File: config.mk
export PLATFORM = ihp-sg13g2
export DESIGN_NAME = multi_clk_div_flat
export DESIGN_NICKNAME = d
export VERILOG_FILES = /design/src/rtl/multi_clk_div_pkg.sv /design/src/rtl/multi_clk_div_if.sv /design/src/rtl/multi_clk_div_channel.sv /design/src/rtl/multi_clk_div.sv /design/src/flat_wrapper.sv
export SDC_FILE = /design/constraint.sdc
export NUM_CORES = 1
export LEC_CHECK = 0
export ABC_AREA = 1
export ABC_CLOCK_PERIOD_IN_PS = 5600
export BUFFER_PORTS_ARGS = -buffer_cell sg13g2_buf_4
export CORE_UTILIZATION = 40
export DETAILED_ROUTE_END_ITERATION = 10
export PLACE_DENSITY = 0.69
export RECOVER_POWER = 50
export SETUP_SLACK_MARGIN = 0.3
export SYNTH_ARGS = -nofsm -noshare
export SYNTH_HDL_FRONTEND = slang
export SYNTH_SLANG_ARGS = --single-unit
File: constraint.sdc
create_clock -name Clk -period 5.6 [get_ports Clk]
set_input_delay 0.28 -clock Clk [delete_from_list [all_inputs] [get_ports Clk]]
set_output_delay 0.28 -clock Clk [all_outputs]
set_load 0.01 [all_outputs]
File: src/rtl/multi_clk_div_pkg.sv
// Shared definitions for the multi-channel clock divider.
//   BOARD_CLK_DEF : default board clock frequency in Hz
//   mode_e        : per-channel output mode (toggle / pulse)
//   clog2         : ceiling log2 for elaboration-time sizing
//   sel_width     : width of the channel-select field, at least 1 bit
package multi_clk_div_pkg;

  localparam int unsigned BOARD_CLK_DEF = 50_000_000;

  typedef enum logic {
    MODE_TOGGLE = 1'b0,
    MODE_PULSE  = 1'b1
  } mode_e;

  function automatic int clog2(int unsigned n);
    int r;
    r = 0;
    while ((64'd1 << r) < 64'(n)) r++;
    return r;
  endfunction

  function automatic int sel_width(int unsigned n);
    return (clog2(n) < 1) ? 1 : clog2(n);
  endfunction

endpackage

File: src/rtl/multi_clk_div_if.sv
// Control/status bundle of the multi-channel clock divider.
//   En, Mode      : per-channel enable and mode (0 toggle, 1 pulse)
//   LdStb/Sel/Val : one-cycle divisor load into a channel's shadow register
//   Sync          : synchronous restart of all channels
//   ClkOut/Tick   : registered divided output and terminal-count strobe
//   Pend          : a shadow divisor is waiting to be applied
// master drives the controls (system side), slave is the divider.
interface multi_clk_div_if #(
  parameter int NCH  = 4,
  parameter int CW   = 26,
  parameter int SELW = 2
);
  logic [NCH-1:0]  En;
  logic [NCH-1:0]  Mode;
  logic            LdStb;
  logic [SELW-1:0] LdSel;
  logic [CW-1:0]   LdVal;
  logic            Sync;
  logic [NCH-1:0]  ClkOut;
  logic [NCH-1:0]  Tick;
  logic [NCH-1:0]  Pend;

  modport master (
    output En, Mode, LdStb, LdSel, LdVal, Sync,
    input  ClkOut, Tick, Pend
  );

  modport slave (
    input  En, Mode, LdStb, LdSel, LdVal, Sync,
    output ClkOut, Tick, Pend
  );
endinterface

File: src/rtl/multi_clk_div_channel.sv
// One divider channel: counter, active and shadow divisor, pending flag,
// and the registered ClkOut/Tick generation.
//   clk, rst : board clock, asynchronous active-high reset
//   en, mode : channel enable and output mode
//   ld       : write ld_val into the shadow divisor this cycle
//   sync     : restart the channel and apply any pending divisor
//   clk_out  : divided output, tick : terminal-count strobe
//   pend     : shadow divisor not yet applied
module clk_div_channel
  import multi_clk_div_pkg::*;
#(
  parameter int            CW      = 26,
  parameter logic [CW-1:0] DEF_DIV = CW'(2)
) (
  input  logic          clk,
  input  logic          rst,
  input  logic          en,
  input  mode_e         mode,
  input  logic          ld,
  input  logic [CW-1:0] ld_val,
  input  logic          sync,
  output logic          clk_out,
  output logic          tick,
  output logic          pend
);

  logic [CW-1:0] cnt;
  logic [CW-1:0] div;
  logic [CW-1:0] shadow;
  logic          active;
  logic          tc;
  logic          apply;

  assign active = en && (div != '0);
  assign tc     = active && (cnt == div - CW'(1));
  // A new divisor only takes over at a period boundary (TC), while the
  // channel is idle, or on Sync, so a running period is never truncated.
  assign apply  = pend && (sync || tc || !active);

  // NOTE: all state updates use non-blocking assignments so every register
  // samples the pre-edge values and the block order does not matter.
  always_ff @(posedge clk or posedge rst) begin
    if (rst) begin
      cnt     <= '0;
      clk_out <= 1'b0;
      tick    <= 1'b0;
      pend    <= 1'b0;
      div     <= DEF_DIV;
      shadow  <= DEF_DIV;
    end else begin
      if (sync) begin
        cnt     <= '0;
        clk_out <= 1'b0;
        tick    <= 1'b0;
      end else if (tc) begin
        cnt     <= '0;
        tick    <= 1'b1;
        clk_out <= (mode == MODE_PULSE) ? 1'b1 : ~clk_out;
      end else begin
        tick <= 1'b0;
        if (active) cnt <= cnt + CW'(1);
        // Pulse mode output is only high on the TC cycle; toggle mode holds.
        if (mode == MODE_PULSE) clk_out <= 1'b0;
      end

      if (apply) div <= shadow;

      // A load on the same edge as an apply keeps the new value pending.
      if (ld) begin
        shadow <= ld_val;
        pend   <= 1'b1;
      end else if (apply) begin
        pend <= 1'b0;
      end
    end
  end

endmodule

File: src/rtl/multi_clk_div.sv
// Multi-channel programmable clock divider with clock-enable ticks.
//   Clk    : board clock
//   DivRst : asynchronous reset, active-high
//   bus    : control/status bundle (enables, modes, divisor load, Sync,
//            ClkOut, Tick, Pend), one bit per channel where applicable
// Decodes the divisor load select with a range check, fans Sync out to all
// channels and instantiates NCH independent channels.
module multi_clk_div
  import multi_clk_div_pkg::*;
#(
  parameter int          NCH       = 4,
  parameter int          CW        = 26,
  parameter int unsigned BOARD_CLK = BOARD_CLK_DEF,
  parameter int unsigned DEF_DIV   = BOARD_CLK / 2,
  parameter int          SELW      = sel_width(NCH)
) (
  input logic            Clk,
  input logic            DivRst,
  multi_clk_div_if.slave bus
);

  if (NCH < 1 || NCH > 16 || SELW < sel_width(NCH) ||
      DEF_DIV == 0 || 64'(DEF_DIV) >= (64'd1 << CW)) begin : g_bad_params
    $error("multi_clk_div: illegal NCH/SELW or DEF_DIV zero or wider than CW");
  end

  localparam logic [SELW:0] NCH_W = (SELW + 1)'(NCH);

  logic           sel_ok;
  logic [NCH-1:0] ld;
  logic [NCH-1:0] clk_out;
  logic [NCH-1:0] tick;
  logic [NCH-1:0] pend;

  // Out-of-range selects (possible when NCH is not a power of two) are dropped.
  assign sel_ok = ({1'b0, bus.LdSel} < NCH_W);

  for (genvar i = 0; i < NCH; i++) begin : g_ch
    assign ld[i] = bus.LdStb && sel_ok && (bus.LdSel == SELW'(i));

    clk_div_channel #(
      .CW      (CW),
      .DEF_DIV (CW'(DEF_DIV))
    ) u_ch (
      .clk     (Clk),
      .rst     (DivRst),
      .en      (bus.En[i]),
      .mode    (mode_e'(bus.Mode[i])),
      .ld      (ld[i]),
      .ld_val  (bus.LdVal),
      .sync    (bus.Sync),
      .clk_out (clk_out[i]),
      .tick    (tick[i]),
      .pend    (pend[i])
    );
  end

  assign bus.ClkOut = clk_out;
  assign bus.Tick   = tick;
  assign bus.Pend   = pend;

endmodule

File: src/flat_wrapper.sv
// flat-port wrapper written by rule: the top's interface ports become plain ports
module multi_clk_div_flat import multi_clk_div_pkg::*;
#(
  parameter int          NCH       = 4,
  parameter int          CW        = 26,
  parameter int unsigned BOARD_CLK = BOARD_CLK_DEF,
  parameter int unsigned DEF_DIV   = BOARD_CLK / 2,
  parameter int          SELW      = sel_width(NCH)
)
  (Clk, DivRst, bus_En, bus_Mode, bus_LdStb, bus_LdSel, bus_LdVal, bus_Sync, bus_ClkOut, bus_Tick, bus_Pend);
  multi_clk_div_if #(.NCH(NCH), .CW(CW), .SELW(SELW)) bus_i ();
  input logic Clk;
  input logic DivRst;
  input wire logic [$bits(bus_i.En)-1:0] bus_En;
  input wire logic [$bits(bus_i.Mode)-1:0] bus_Mode;
  input wire logic [$bits(bus_i.LdStb)-1:0] bus_LdStb;
  input wire logic [$bits(bus_i.LdSel)-1:0] bus_LdSel;
  input wire logic [$bits(bus_i.LdVal)-1:0] bus_LdVal;
  input wire logic [$bits(bus_i.Sync)-1:0] bus_Sync;
  output wire logic [$bits(bus_i.ClkOut)-1:0] bus_ClkOut;
  output wire logic [$bits(bus_i.Tick)-1:0] bus_Tick;
  output wire logic [$bits(bus_i.Pend)-1:0] bus_Pend;
  assign bus_i.En = bus_En;
  assign bus_i.Mode = bus_Mode;
  assign bus_i.LdStb = bus_LdStb;
  assign bus_i.LdSel = bus_LdSel;
  assign bus_i.LdVal = bus_LdVal;
  assign bus_i.Sync = bus_Sync;
  assign bus_ClkOut = bus_i.ClkOut;
  assign bus_Tick = bus_i.Tick;
  assign bus_Pend = bus_i.Pend;
  multi_clk_div #(.NCH(NCH), .CW(CW), .BOARD_CLK(BOARD_CLK), .DEF_DIV(DEF_DIV), .SELW(SELW)) u_core (.Clk(Clk), .DivRst(DivRst), .bus(bus_i));
endmodule
### Word level (Yosys, flattened, before mapping)

Index checks and enable logic that the tools add are counted.

| cells by class | value |
|---|---|
| muxes and demuxes | 44 |
| $add $sub $neg | 8 |
| reduce and logical (&&, ||, !) cells | 45 |
| equal/unequal tests | 7 |
| bitwise logic cells | 4 |

Operators by type and width:

| operator | number |
|---|---|
| two-way mux 26 bit | 12 |
| adder 26 x 1 -> 26 bit, second input constant | 4 |
| == test 26 bit | 4 |
| nonzero test 26 bit | 4 |
| subtractor 26 x 1 -> 26 bit, second input constant | 4 |
| two-way mux 1 bit | 32 |
| nonzero test 3 bit | 8 |
| logical AND 1 bit | 16 |
| logical OR 1 bit | 8 |
| nonzero test 2 bit | 4 |
| == test 2 bit, second input constant | 2 |
| logical NOT 1 bit | 4 |
| NOT 1 bit | 4 |
| == test 2 x 1 -> 1 bit, second input constant | 1 |
| logical NOT 2 bit | 1 |

| storage, ports and cells | value |
|---|---|
| word-level logic and storage cells | 132 |
| output and inout port bits | 12 |
| flip-flop bits (word level) | 324 |
| input port bits | 40 |

### Depth between registers and ports, before layout

Gate-level depths: netlist of run 1.

| logic depth | value |
|---|---|
| word-level depth | 8 |
| mapped depth | 31 |
| mapped depth without buffers | 27 |

### Cells and area by module

A second synthesis of run 1 with hierarchy kept.

| second synthesis, totals | value |
|---|---|
| cell total of the unflattened synthesis | 2,112 |
| area, all modules | 32,071.3 um^2 |

Modules (own cells, without submodules):

| module | area each (um^2) | cells an instance | instances | sequential area each (um^2) |
|---|---|---|---|---|
| clk_div_channel | 7,997.9 | 526 | 4 | 3,968.1 |
| multi_clk_div | 79.8 | 8 | 1 | 0.0 |

### Worst setup path after synthesis of run 1

Ideal clock, no wire load.

| timing path | value |
|---|---|
| path type | register to register |
| start point | register u_core.g_ch[1].u_ch.div[0] |
| end point | register u_core.g_ch[1].u_ch.div[8] |
| clock period less this slack | 2.515 ns |
| arrival | 2.397 ns |
| library setup time | 0.118 ns |
| path slack | 3.085 ns |
| required time | 5.482 ns |
| cell stages (with the launch flop) | 28 |
| buffers on the path | 9 |
| cell sequence | dfrbpq_1 buf_8 nor2_2 nand4_1 nor3_2 nand4_1 buf_4 nor3_2 nand4_1 buf_2 nor3_2 buf_8 nand3_1 buf_2 nor2b_2 nand3_1 nand2_1 nand2_1 xnor2_1 nand3_1 buf_4 nand3_1 buf_8 nand2_2 buf_8 buf_8 nand2_1 nand2_2 |

| between the ends | value |
|---|---|
| cells in the longest elaborated chain, start to end | 6 |
| elaborated cells on any way between the ends | 9 |
| classes of those cells | add/sub: 1; eq/ne: 1; reduce/logical: 7 |

Ends and longest elaborated chain:

| what | line | RTL |
|---|---|---|
| start, declared | multi_clk_div_channel.sv:28 | `logic [CW-1:0] div;` |
| start signal, assigned | multi_clk_div_channel.sv:66 | `if (apply) div <= shadow;` |
| subtractor 26 x 1 -> 26 bit / nonzero test 26 bit (equally long branches) | multi_clk_div_channel.sv:35, multi_clk_div_channel.sv:34 |  |
| == test 26 bit / logical AND 1 bit (equally long branches) | multi_clk_div_channel.sv:35, multi_clk_div_channel.sv:34 |  |
| logical AND 1 bit | multi_clk_div_channel.sv:35 | `assign tc = active && (cnt == div - CW'(1));` |
| logical OR 1 bit | multi_clk_div_channel.sv:38 | `assign apply = pend && (sync \|\| tc \|\| !active);` |
| logical OR 1 bit (*) | multi_clk_div_channel.sv:38 |  |
| logical AND 1 bit (*) | multi_clk_div_channel.sv:38 |  |

Mark *: on every way between the ends. The rest lies on a longest branch, timed or not.
A chain may end at the register's enable or synchronous reset.

### Final worst setup path of run 1

| timing path | value |
|---|---|
| start point | register u_core.g_ch[1].u_ch.div[0] |
| end point | register u_core.g_ch[1].u_ch.div[2] |

Same word-level chain as after synthesis.

==> out/metrics.cfg, run 1 <==
[synth]
syn_area_per_cell_um2=15.0
syn-instance-count=2200
synth_ff_type=dfrbpq_1
seq_area_frac_synth_pct=48.1
ys_ff_latch=324
ys_types=34
syn_area_mm2=0.0330
synth_nets=2240
ys_warn_count=1

[sta]
finalMaxSlewViolations=0
fmax_ghz=0.284
fin_crit_sh_pct=62.9
relSlewSlack_pct=82.5
tightest_slew_ns=0.439
finClkSkew_ns=0.00502
drv_fanout=0
hold_viol=0
whs_ns=0.205
report.final.setup_viol=0
rsz0062_at_grt=false
finalCriticalPeriod_ns=3.52
timing.setup.tns_ns=0

[placed_design]
port_buffers=51
hpwl_mm=42.3
gp_congestion=0.448

[cts]
ctsLongestPathBuffers=3
postCtsHoldBufs=0
cts_made_buffers=50
clk_latency_ns=0.27
cts-root-buf=buf_16
cts.sinks=324
postCtsSetupBuffers=0
htreeDepth=3
cts_tree=done
clkTransAtPathRegs_ns=0.03
post_cts_resized=0

[pwr]
p_seq_share_pct=56.0
swShare_pct=19.7
clockPowerShare_pct=32.8
power_leakage_nw=3070
power_density_mw_per_mm2=190
p_int_mw=5.36
comb_power_share_pct=11.1
peakVddDrop_mv=11.5
switchingPower_mw=1.31
p_total_mw=6.67

[global_routing]
grt_overflow=0
grt_pass1_wl_mm=89.4
grt_pass1_vias=14013
grt_max_degree=9
grt_util_all_layers_pct=6.97
grt_antenna_before_repair=0

[detailed_routing]
drt_iter0_drc=645
routedWlPerCell_um=23.9
ant_nets=0
viasPerCell=6.01
drc_errors=0
dr.pass1.iters=4
vias=13785
drt-total-wl_mm=54.8

[run]
maxCapViolCount=0

[final_layout]
nFillCells=4923
final_core_util_pct=43.2
layout-drive-gt1-share_pct=12.7
num_antenna_cells=0
final_nets=2326
multiInputGateArea_mm2=0.0138
area_delta_synth_final_pct=6.43
regArea_mm2=0.0159

[status]
status=completed

[floorplan]
die_area_mm2=0.104
rows=75
dieHeight_um=322
coreArea_mm2=0.0812
ios=52
tapCellCount=0
start_util_pct=40.6
dieWidth_um=322

[critical_path]
cp.arrival_ns=3.68
endpoint_kind=register
worstSetupStartpointType=register
cp.required_ns=5.75
critPathKind=reg2reg
cp_max_fo=8

[hold_path]
hp-class=in2reg

sequential cells by signal (all words and copies together) (netlist names):
| signal | flops |
|---|---|
| u_core.g_ch.u_ch.cnt | 104 |
| u_core.g_ch.u_ch.tick | 4 |
| u_core.g_ch.u_ch.pend | 4 |
| u_core.g_ch.u_ch.div | 104 |
| u_core.g_ch.u_ch.shadow | 104 |
| u_core.g_ch.u_ch.clk_out | 4 |
power groups by stage:
stage | Clock (mW) | Combinational, mW | Sequential (mW)
2_1_floorplan | 0 | 0.699 | 3.70
3_3_place_gp | 0 | 0.716 | 3.76
3_5_place_dp | 0 | 0.742 | 3.76
4_1_cts | 2.21 | 0.748 | 3.74
5_1_grt | 2.29 | 0.848 | 3.77
6_report | 2.19 | 0.744 | 3.74
critical path, cell delays in order, from the launching register on:
cell	delay (ns)
dfrbpq_1	0.22
nor2_2	0.11
nand4_1	0.19
nor3_2	0.15
nand4_1	0.25
nor3_2	0.13
nand4_1	0.24
nor3_2	0.26
nand3_1	0.30
nor2b_2	0.12
nand3_1	0.11
nand2_1	0.05
nand2_1	0.06
xnor2_1	0.10
nand3_1	0.10
nand3_1	0.30
nand2_2	0.17
buf_1	0.19
buf_1	0.25
nand2_2	0.09
nand2_2	0.03
path summary, 6_finish.rpt:
check                                                          start                                         end  slack (ns)  cells past startpoint
hold reg to reg            u_core.g_ch[1].u_ch.shadow[7]$_DFFE_PP0P_   u_core.g_ch[1].u_ch.shadow[7]$_DFFE_PP0P_        0.29                      2
setup reg to reg              u_core.g_ch[1].u_ch.div[0]$_DFFE_PP0P_      u_core.g_ch[1].u_ch.div[2]$_DFFE_PP0P_        2.08                     20
setup / recovery              u_core.g_ch[1].u_ch.div[0]$_DFFE_PP0P_      u_core.g_ch[1].u_ch.div[2]$_DFFE_PP0P_        2.08                     20
max in group asynchronous                                     DivRst     u_core.g_ch[3].u_ch.cnt[10]$_DFFE_PP0P_        3.80                      7
min in group asynchronous                                     DivRst      u_core.g_ch[2].u_ch.div[0]$_DFFE_PP0P_        0.53                      2
hold / removal                                         bus_LdVal[24]  u_core.g_ch[1].u_ch.shadow[24]$_DFFE_PP1P_        0.21                      2
area by class of cell:
| cell class | count | share of cell area, % |
|---|---|---|
| repair buffers | 196 | 5.02 |
| clock inverters | 1 | 0.0310 |
| inverters | 205 | 3.24 |
| multi-input cells | 1509 | 39.2 |
| clock buffers | 57 | 7.36 |
| flip-flops and latches | 324 | 45.2 |
synth_stat cells (14+ instances only):
cell type  number  share of area, %
nor2_1        184               4.0
nor2_2         27              0.89
a21oi_1        25              0.69
nor3_1         72               2.0
nand2_2       143               4.7
dfrbpq_1      324                48
o21ai_1       137               3.8
inv_1         200               3.3
nor2b_1        26              0.71
nor4_1         14              0.46
buf_1          80               1.8
nand3_1       191               5.2
nand2b_1       27              0.74
buf_8          27               1.9
nand4_1        32               1.1
buf_4          29               1.3
buf_2          16              0.44
nand2_1       464                10
xnor2_1       109               4.8
layout by cell type, fill, tap and decap left out, drive strengths merged:
cell,n
xor2,11
nor3,83
dlygate4sd2,9
buf,244
nor2,211
a221oi,2
and4,1
nand2,607
and3,10
a21o,2
dfrbpq,324
xnor2,109
and2,4
nand2b,31
o21ai,137
inv,206
a21oi,25
nand3b,6
nand3,191
nor2b,30
nor4,14
or2,2
or3,1
nand4,32
cell families after synthesis:
family | share of synthesized area [%]
and+or+nand+nor | 31.8
buffers and inverters | 10.2
DFF | 48.1
AOI/OAI and AO/OA | 4.62
xor gates and xnor gates | 5.28
per-layer routing:
| metal | GRT usage, % | wire length (um) | part of all wire, % |
|---|---|---|---|
| Metal4 | 0 | 1050 | 1.9 |
| Metal5 | 0 | 40 | 0.073 |
| Metal2 | 17.7 | 30400 | 56 |
| Metal3 | 10.9 | 23300 | 42 |
stage by stage:
stage | instance area, um2 | setup WS, ns | instances
2_1_floorplan | 33000 | 2.36 | 2200
3_3_place_gp | 32600 | 2.25 | 2234
3_5_place_dp | 32600 | 2.12 | 2234
4_1_cts | 35200 | 2.08 | 2292
5_1_grt | 35100 | 1.69 | 2292
6_report | 35100 | 2.08 | 2292
Note: power is estimated with default switching activity, not from simulation.
==> run 2, diff against run 1 <==
--- a/config.mk
+++ b/config.mk
@@ -5,8 +5,8 @@
 export SDC_FILE = /design/constraint.sdc
 export NUM_CORES = 1
 export LEC_CHECK = 0
-export ABC_AREA = 1
-export ABC_CLOCK_PERIOD_IN_PS = 5600
+export ABC_AREA = 0
+export ABC_CLOCK_PERIOD_IN_PS = 3000
 export BUFFER_PORTS_ARGS = -buffer_cell sg13g2_buf_4
 export CORE_UTILIZATION = 40
 export DETAILED_ROUTE_END_ITERATION = 10
==> constraint.sdc (replaced) <==
create_clock -name Clk -period 3 [get_ports Clk]
set_input_delay 0.15 -clock Clk [delete_from_list [all_inputs] [get_ports Clk]]
set_output_delay 0.15 -clock Clk [all_outputs]
set_load 0.01 [all_outputs]
==> out/metrics.cfg, run 2 <==
[status]
status=completed

[global_routing]
grt_util_all_layers_pct=7.19
metal4_usage_pct=0.0739
use_metal2_pct=18.2
grt-busiest-layer=Metal2
grt_antenna_before_repair=0
metal3_usage_pct=11.1
grt_pass1_wl_mm=89.4
grt_pass1_vias=12918
grt_max_degree=9
grt_overflow=0

[detailed_routing]
drt_iter0_drc=714
ant_nets=0
drc_errors=0
dr.pass1.iters=4
vias=12802
drt-total-wl_mm=57.3
routedWlPerCell_um=30.2
viasPerCell=6.74

[synth]
ys_types=34
syn_area_mm2=0.0330
synth_area_leader_cell=dfrbpq_1
seq_area_frac_synth_pct=48.1
syn_area_per_cell_um2=17.2
ys_warn_count=1
synth_most_common_cell=dfrbpq_1
synth_nets=1958
synth_ff_type=dfrbpq_1
syn-instance-count=1918
yosys-top-cells-count=324 x dfrbpq_1, 203 x buf_1, 188 x mux2_1
synth_area_leaders=dfrbpq_1 48%, mux2_1 10%, xnor2_1 4.8%
synth_top_area_share_pct=48.1
ys_ff_latch=324

[placed_design]
port_buffers=51
gp_congestion=0.478
hpwl_mm=43.9

[critical_path]
endpoint_kind=register
cp.required_ns=3.15
cp.arrival_ns=2.66
reg2reg_slack_ns=0.50
cp_max_fo=8
worstSetupStartpointType=register
critPathKind=reg2reg

[final_layout]
num_antenna_cells=0
regArea_mm2=0.0159
reg.largest.list=u_core.g_ch.u_ch.cnt (104), u_core.g_ch.u_ch.div (104), u_core.g_ch.u_ch.shadow (104)
final_core_util_pct=43.2
layout_commonest_cell=dfrbpq_1
area_delta_synth_final_pct=6.50
multiInputGateArea_mm2=0.0146
layout_common_cells=324 x dfrbpq_1, 188 x mux2_1, 155 x nor2_1, 141 x nand2_1, 129 x buf_1
layout-drive-gt1-share_pct=6.58
nFillCells=4711
final_nets=1934

[floorplan]
rows=75
dieHeight_um=322
ios=52
start_util_pct=40.6
die_area_mm2=0.104
coreArea_mm2=0.0812
tapCellCount=0
dieWidth_um=322

[pwr]
power_leakage_nw=3110
power_density_mw_per_mm2=371
peakVddDrop_mv=3.74

[sta]
tightest_slew_ns=0.458
finalMaxSlewViolations=0
fin_crit_sh_pct=83.4
fmax_ghz=0.400
finClkSkew_ns=0.0101
rsz0062_at_grt=true
report.final.setup_viol=0
hold_viol=0
relSlewSlack_pct=81.7
drv_fanout=0
timing.setup.tns_ns=0
finalCriticalPeriod_ns=2.50

[cts]
cts-root-buf=buf_16
htreeDepth=3
cts_tree=done
ctsLongestPathBuffers=3
clkTransAtPathRegs_ns=0.02
cts.sinks=324
cts_made_buffers=50
clk_latency_ns=0.27

[run]
maxCapViolCount=0

[hold_path]
hp-class=in2reg

run 2: cell types whose count changed after synthesis, moves of 27 or more:
cell     change
nand2_2    -143
nor2_2      -27
mux2_1     +188
nand2_1    -323
xor2_1      +63
nor4_1      +32
buf_1      +123
o21ai_1     -45
inv_1      -142
nor2_1      -28
nand3_1    -119
run 2: final cells by class:
type                       count  area share, %
sequential                   324           45.2
multi-input combinational   1277           41.6
clock buffer                  57           7.36
timing repair buffer         183           4.86
inverter                      58          0.899
clock inverter                 1         0.0310
run 2: through the flow:
stage / instances / instance area (um2) / hold WS [ns] / setup slack [ns] / power (mW)
floorplan: 1918 / 33000 / 0.231 / 0.971 / 8.65
global placement: 1835 / 32500 / 0.273 / 0.379 / 8.89
detailed placement: 1835 / 32500 / 0.277 / 0.307 / 8.95
CTS: 1893 / 35100 / 0.0338 / 0.304 / 13.0
global route: 1900 / 35100 / 0.0320 / 0.287 / 13.5
finish: 1900 / 35100 / 0.0735 / 0.498 / 13.0
run 2: cells by family after synthesis:
logic type / Yosys count / share of synthesized area [%]
AO/OA/AOI/OAI: 164 / 4.95
XOR/XNOR: 183 / 8.06
buffers and inverters: 317 / 7.66
flip-flops: 324 / 48.1
multiplexers: 189 / 10.5
AND/OR/NAND/NOR: 741 / 20.7
run 2: path summary, 6_finish.rpt:
path | endpoint | startpoint | cells after the start
max | u_core.g_ch[0].u_ch.div[1]$_DFFE_PP0P_ | u_core.g_ch[0].u_ch.div[0]$_DFFE_PP0P_ | 12
min | u_core.g_ch[2].u_ch.shadow[18]$_DFFE_PP1P_ | bus_LdVal[18] | 2
max reg2reg | u_core.g_ch[0].u_ch.div[1]$_DFFE_PP0P_ | u_core.g_ch[0].u_ch.div[0]$_DFFE_PP0P_ | 12
min reg2reg | u_core.g_ch[2].u_ch.shadow[16]$_DFFE_PP1P_ | u_core.g_ch[2].u_ch.shadow[16]$_DFFE_PP1P_ | 2
max in group asynchronous | u_core.g_ch[1].u_ch.shadow[14]$_DFFE_PP1P_ | DivRst | 6
min in group asynchronous | u_core.g_ch[0].u_ch.cnt[19]$_DFFE_PP0P_ | DivRst | 3
run 2: routing by layer:
metal | part of all wire, % | routed length [um] | vias to the layer above
Metal5 | 0.0070 | 4 | -
Metal4 | 2.7 | 1530 | 2
Metal3 | 43 | 24700 | 283
Metal2 | 54 | 31100 | 5882
Metal1 | - | - | 6635
run 2: repair_timing:
action,4_1_cts,5_1_grt
resized for setup,0,8
setup buffers,0,7
pin swaps,2,2
hold buffers,0,0
endpoints found under the setup margin,9,86
run 2: report_power, final:
group | switching, mW | internal [mW]
registers | 0.528 | 6.79
clock network | 1.32 | 2.76
logic | 0.761 | 0.865
total | 2.61 | 10.4
run 2: critical path, cell delays in order, from the launching register on:
cell and delay (ns):
dfrbpq_1 0.22, nor4_1 0.38, buf_1 0.20, and3_1 0.17
a221oi_1 0.10, nor3_1 0.28, a221oi_1 0.09, nand4_1 0.07
nand2_1 0.08, o21ai_1 0.12, buf_1 0.21, buf_1 0.26
mux2_1 0.21
==> run 3, diff against run 2 <==
--- a/config.mk
+++ b/config.mk
@@ -5,12 +5,12 @@
 export SDC_FILE = /design/constraint.sdc
 export NUM_CORES = 1
 export LEC_CHECK = 0
-export ABC_AREA = 0
-export ABC_CLOCK_PERIOD_IN_PS = 3000
+export ABC_AREA = 1
+export ABC_CLOCK_PERIOD_IN_PS = 2600
 export BUFFER_PORTS_ARGS = -buffer_cell sg13g2_buf_4
 export CORE_UTILIZATION = 40
 export DETAILED_ROUTE_END_ITERATION = 10
-export PLACE_DENSITY = 0.69
+export PLACE_DENSITY = 0.67
 export RECOVER_POWER = 50
 export SETUP_SLACK_MARGIN = 0.3
 export SYNTH_ARGS = -nofsm -noshare
==> constraint.sdc (replaced) <==
create_clock -name Clk -period 2.6 [get_ports Clk]
set_input_delay 0.13 -clock Clk [delete_from_list [all_inputs] [get_ports Clk]]
set_output_delay 0.13 -clock Clk [all_outputs]
set_load 0.01 [all_outputs]
==> out/metrics.cfg, run 3 (synthesized netlist as in run 1, its figures left out) <==
[cts]
cts.sinks=324
cts_tree=done
cts_made_buffers=50
cts-root-buf=buf_16
clk_latency_ns=0.27
ctsLongestPathBuffers=3
htreeDepth=3
clkTransAtPathRegs_ns=0.02

[detailed_routing]
drt_iter0_drc=722
ant_nets=0
viasPerCell=5.83
topRoutingLayerUsed=Metal5
drt-total-wl_mm=60.8
routedWlPerCell_um=24.3
vias=14605
dr.pass1.iters=4
metal4_length_mm=1.42
dr_wl_metal3_mm=25.6
drc_errors=0
wl_metal2_mm=33.8

[pwr]
swShare_pct=20.4
comb_power_share_pct=13.9
power_density_mw_per_mm2=376
p_int_mw=11.8
switchingPower_mw=3.02
power_leakage_nw=2890
clockPowerShare_pct=31.8
p_total_mw=14.9
p_seq_share_pct=54.3
peakVddDrop_mv=11.2

[hold_path]
hp-class=in2reg

[sta]
finalCriticalPeriod_ns=2.67
rsz0062_at_grt=true
finClkSkew_ns=0.00726
tightest_slew_ns=0.340
fin_crit_sh_pct=103
finalMaxSlewViolations=0
hold_viol=0
whs_ns=0.0493
fmax_ghz=0.374
drv_fanout=0
report.final.setup_viol=85
timing.setup.tns_ns=-2.27
fin_ws_ns=-0.0733
relSlewSlack_pct=86.4

[critical_path]
cp_max_fo=8
cp.required_ns=2.76
endpoint_kind=register
reg2reg_slack_ns=-0.07
cp.arrival_ns=2.83
critPathKind=reg2reg
cp_slowest_cell=dfrbpq_2
cpMostUsedCell=nor2_2
cpLargestDelayFamily=simple AND/OR/NAND/NOR gates
critPathMaxStageDelay_ns=0.18
timing.critical_path.buf_inv=7
worstSetupStartpointType=register

[final_layout]
final_nets=2539
num_antenna_cells=0
reg.largest.list=u_core.g_ch.u_ch.cnt (104), u_core.g_ch.u_ch.div (104), u_core.g_ch.u_ch.shadow (104)
layout-drive-gt1-share_pct=24.9
layout_common_cells=371 x nand2_1, 320 x dfrbpq_1, 248 x buf_1, 236 x nand2_2, 196 x inv_1
nFillCells=4612
area_delta_synth_final_pct=19.9
layout_commonest_cell=nand2_1

[global_routing]
grt_overflow=0
grt_pass1_wl_mm=95.8
grt_pass1_vias=14808
grt_max_degree=9
grt_util_all_layers_pct=7.53
grt_antenna_before_repair=0

[floorplan]
start_util_pct=40.6
die_area_mm2=0.104
rows=75
coreArea_mm2=0.0812
dieHeight_um=322
ios=52
tapCellCount=0
dieWidth_um=322

[placed_design]
port_buffers=51
hpwl_mm=43.4
gp_congestion=0.468

[status]
status=finished with violations
violations=negative setup slack

[run]
maxCapViolCount=0

==> run 3: final cells by class <==
| cell class | count | area [um2] | share of cell area [%] |
|---|---|---|---|
| repair buffers | 409 | 5160 | 13.0 |
| multi-input cells | 1509 | 14800 | 37.4 |
| flip-flops and latches | 324 | 15900 | 40.1 |
| clock buffers | 57 | 2590 | 6.54 |
| inverters | 205 | 1150 | 2.90 |
| clock inverters | 1 | 10.9 | 0.0275 |
==> run 3: power groups by stage <==
stage	Sequential [mW]	Combinational [mW]	Clock, mW
final	8.06	2.07	4.73
after global routing	8.12	2.30	4.94
after CTS	8.05	1.91	4.76
after detailed placement	8.09	1.69	0
after global placement	8.08	1.64	0
after floorplan	7.94	1.53	0
==> run 3: path summary, 6_finish.rpt <==
check,from,end,cells after the start
min in group asynchronous,DivRst,u_core.g_ch[2].u_ch.div[0]$_DFFE_PP0P_,3
hold / removal,bus_LdVal[24],u_core.g_ch[1].u_ch.shadow[24]$_DFFE_PP1P_,2
setup reg to reg,u_core.g_ch[3].u_ch.div[1]$_DFFE_PP0P_,u_core.g_ch[3].u_ch.cnt[5]$_DFFE_PP0P_,27
max in group asynchronous,DivRst,u_core.g_ch[0].u_ch.div[9]$_DFFE_PP0P_,6
hold reg to reg,u_core.g_ch[3].u_ch.div[3]$_DFFE_PP0P_,u_core.g_ch[3].u_ch.div[3]$_DFFE_PP0P_,2
setup / recovery,u_core.g_ch[3].u_ch.div[1]$_DFFE_PP0P_,u_core.g_ch[3].u_ch.cnt[5]$_DFFE_PP0P_,27
==> run 3: repair_timing <==
| action | in CTS | in global routing |
|---|---|---|
| resized for setup | 226 | 144 |
| setup endpoints to repair | 218 | 220 |
| pin swaps | 74 | 65 |
| setup buffers | 117 | 36 |
| hold buffers | 0 | 0 |
==> run 3: stage by stage <==
step / setup slack (ns) / util, % / area, um2 / cells
floorplan: 0.0944 / - / 33300 / 2200
global placement: -0.0392 / 40.9 / 33300 / 2294
detailed placement: -0.102 / 40.9 / 33300 / 2294
CTS: 0.0279 / 47.2 / 38300 / 2469
global route: -0.325 / 48.7 / 39600 / 2505
finish: -0.0733 / 48.7 / 39600 / 2505
==> run 3: per-layer routing <==
layer | vias to the layer above | GRT usage [%]
Metal5 | - | 0
Metal4 | 2 | 0.164
Metal3 | 241 | 11.8
Metal2 | 6560 | 18.8
Metal1 | 7802 | -
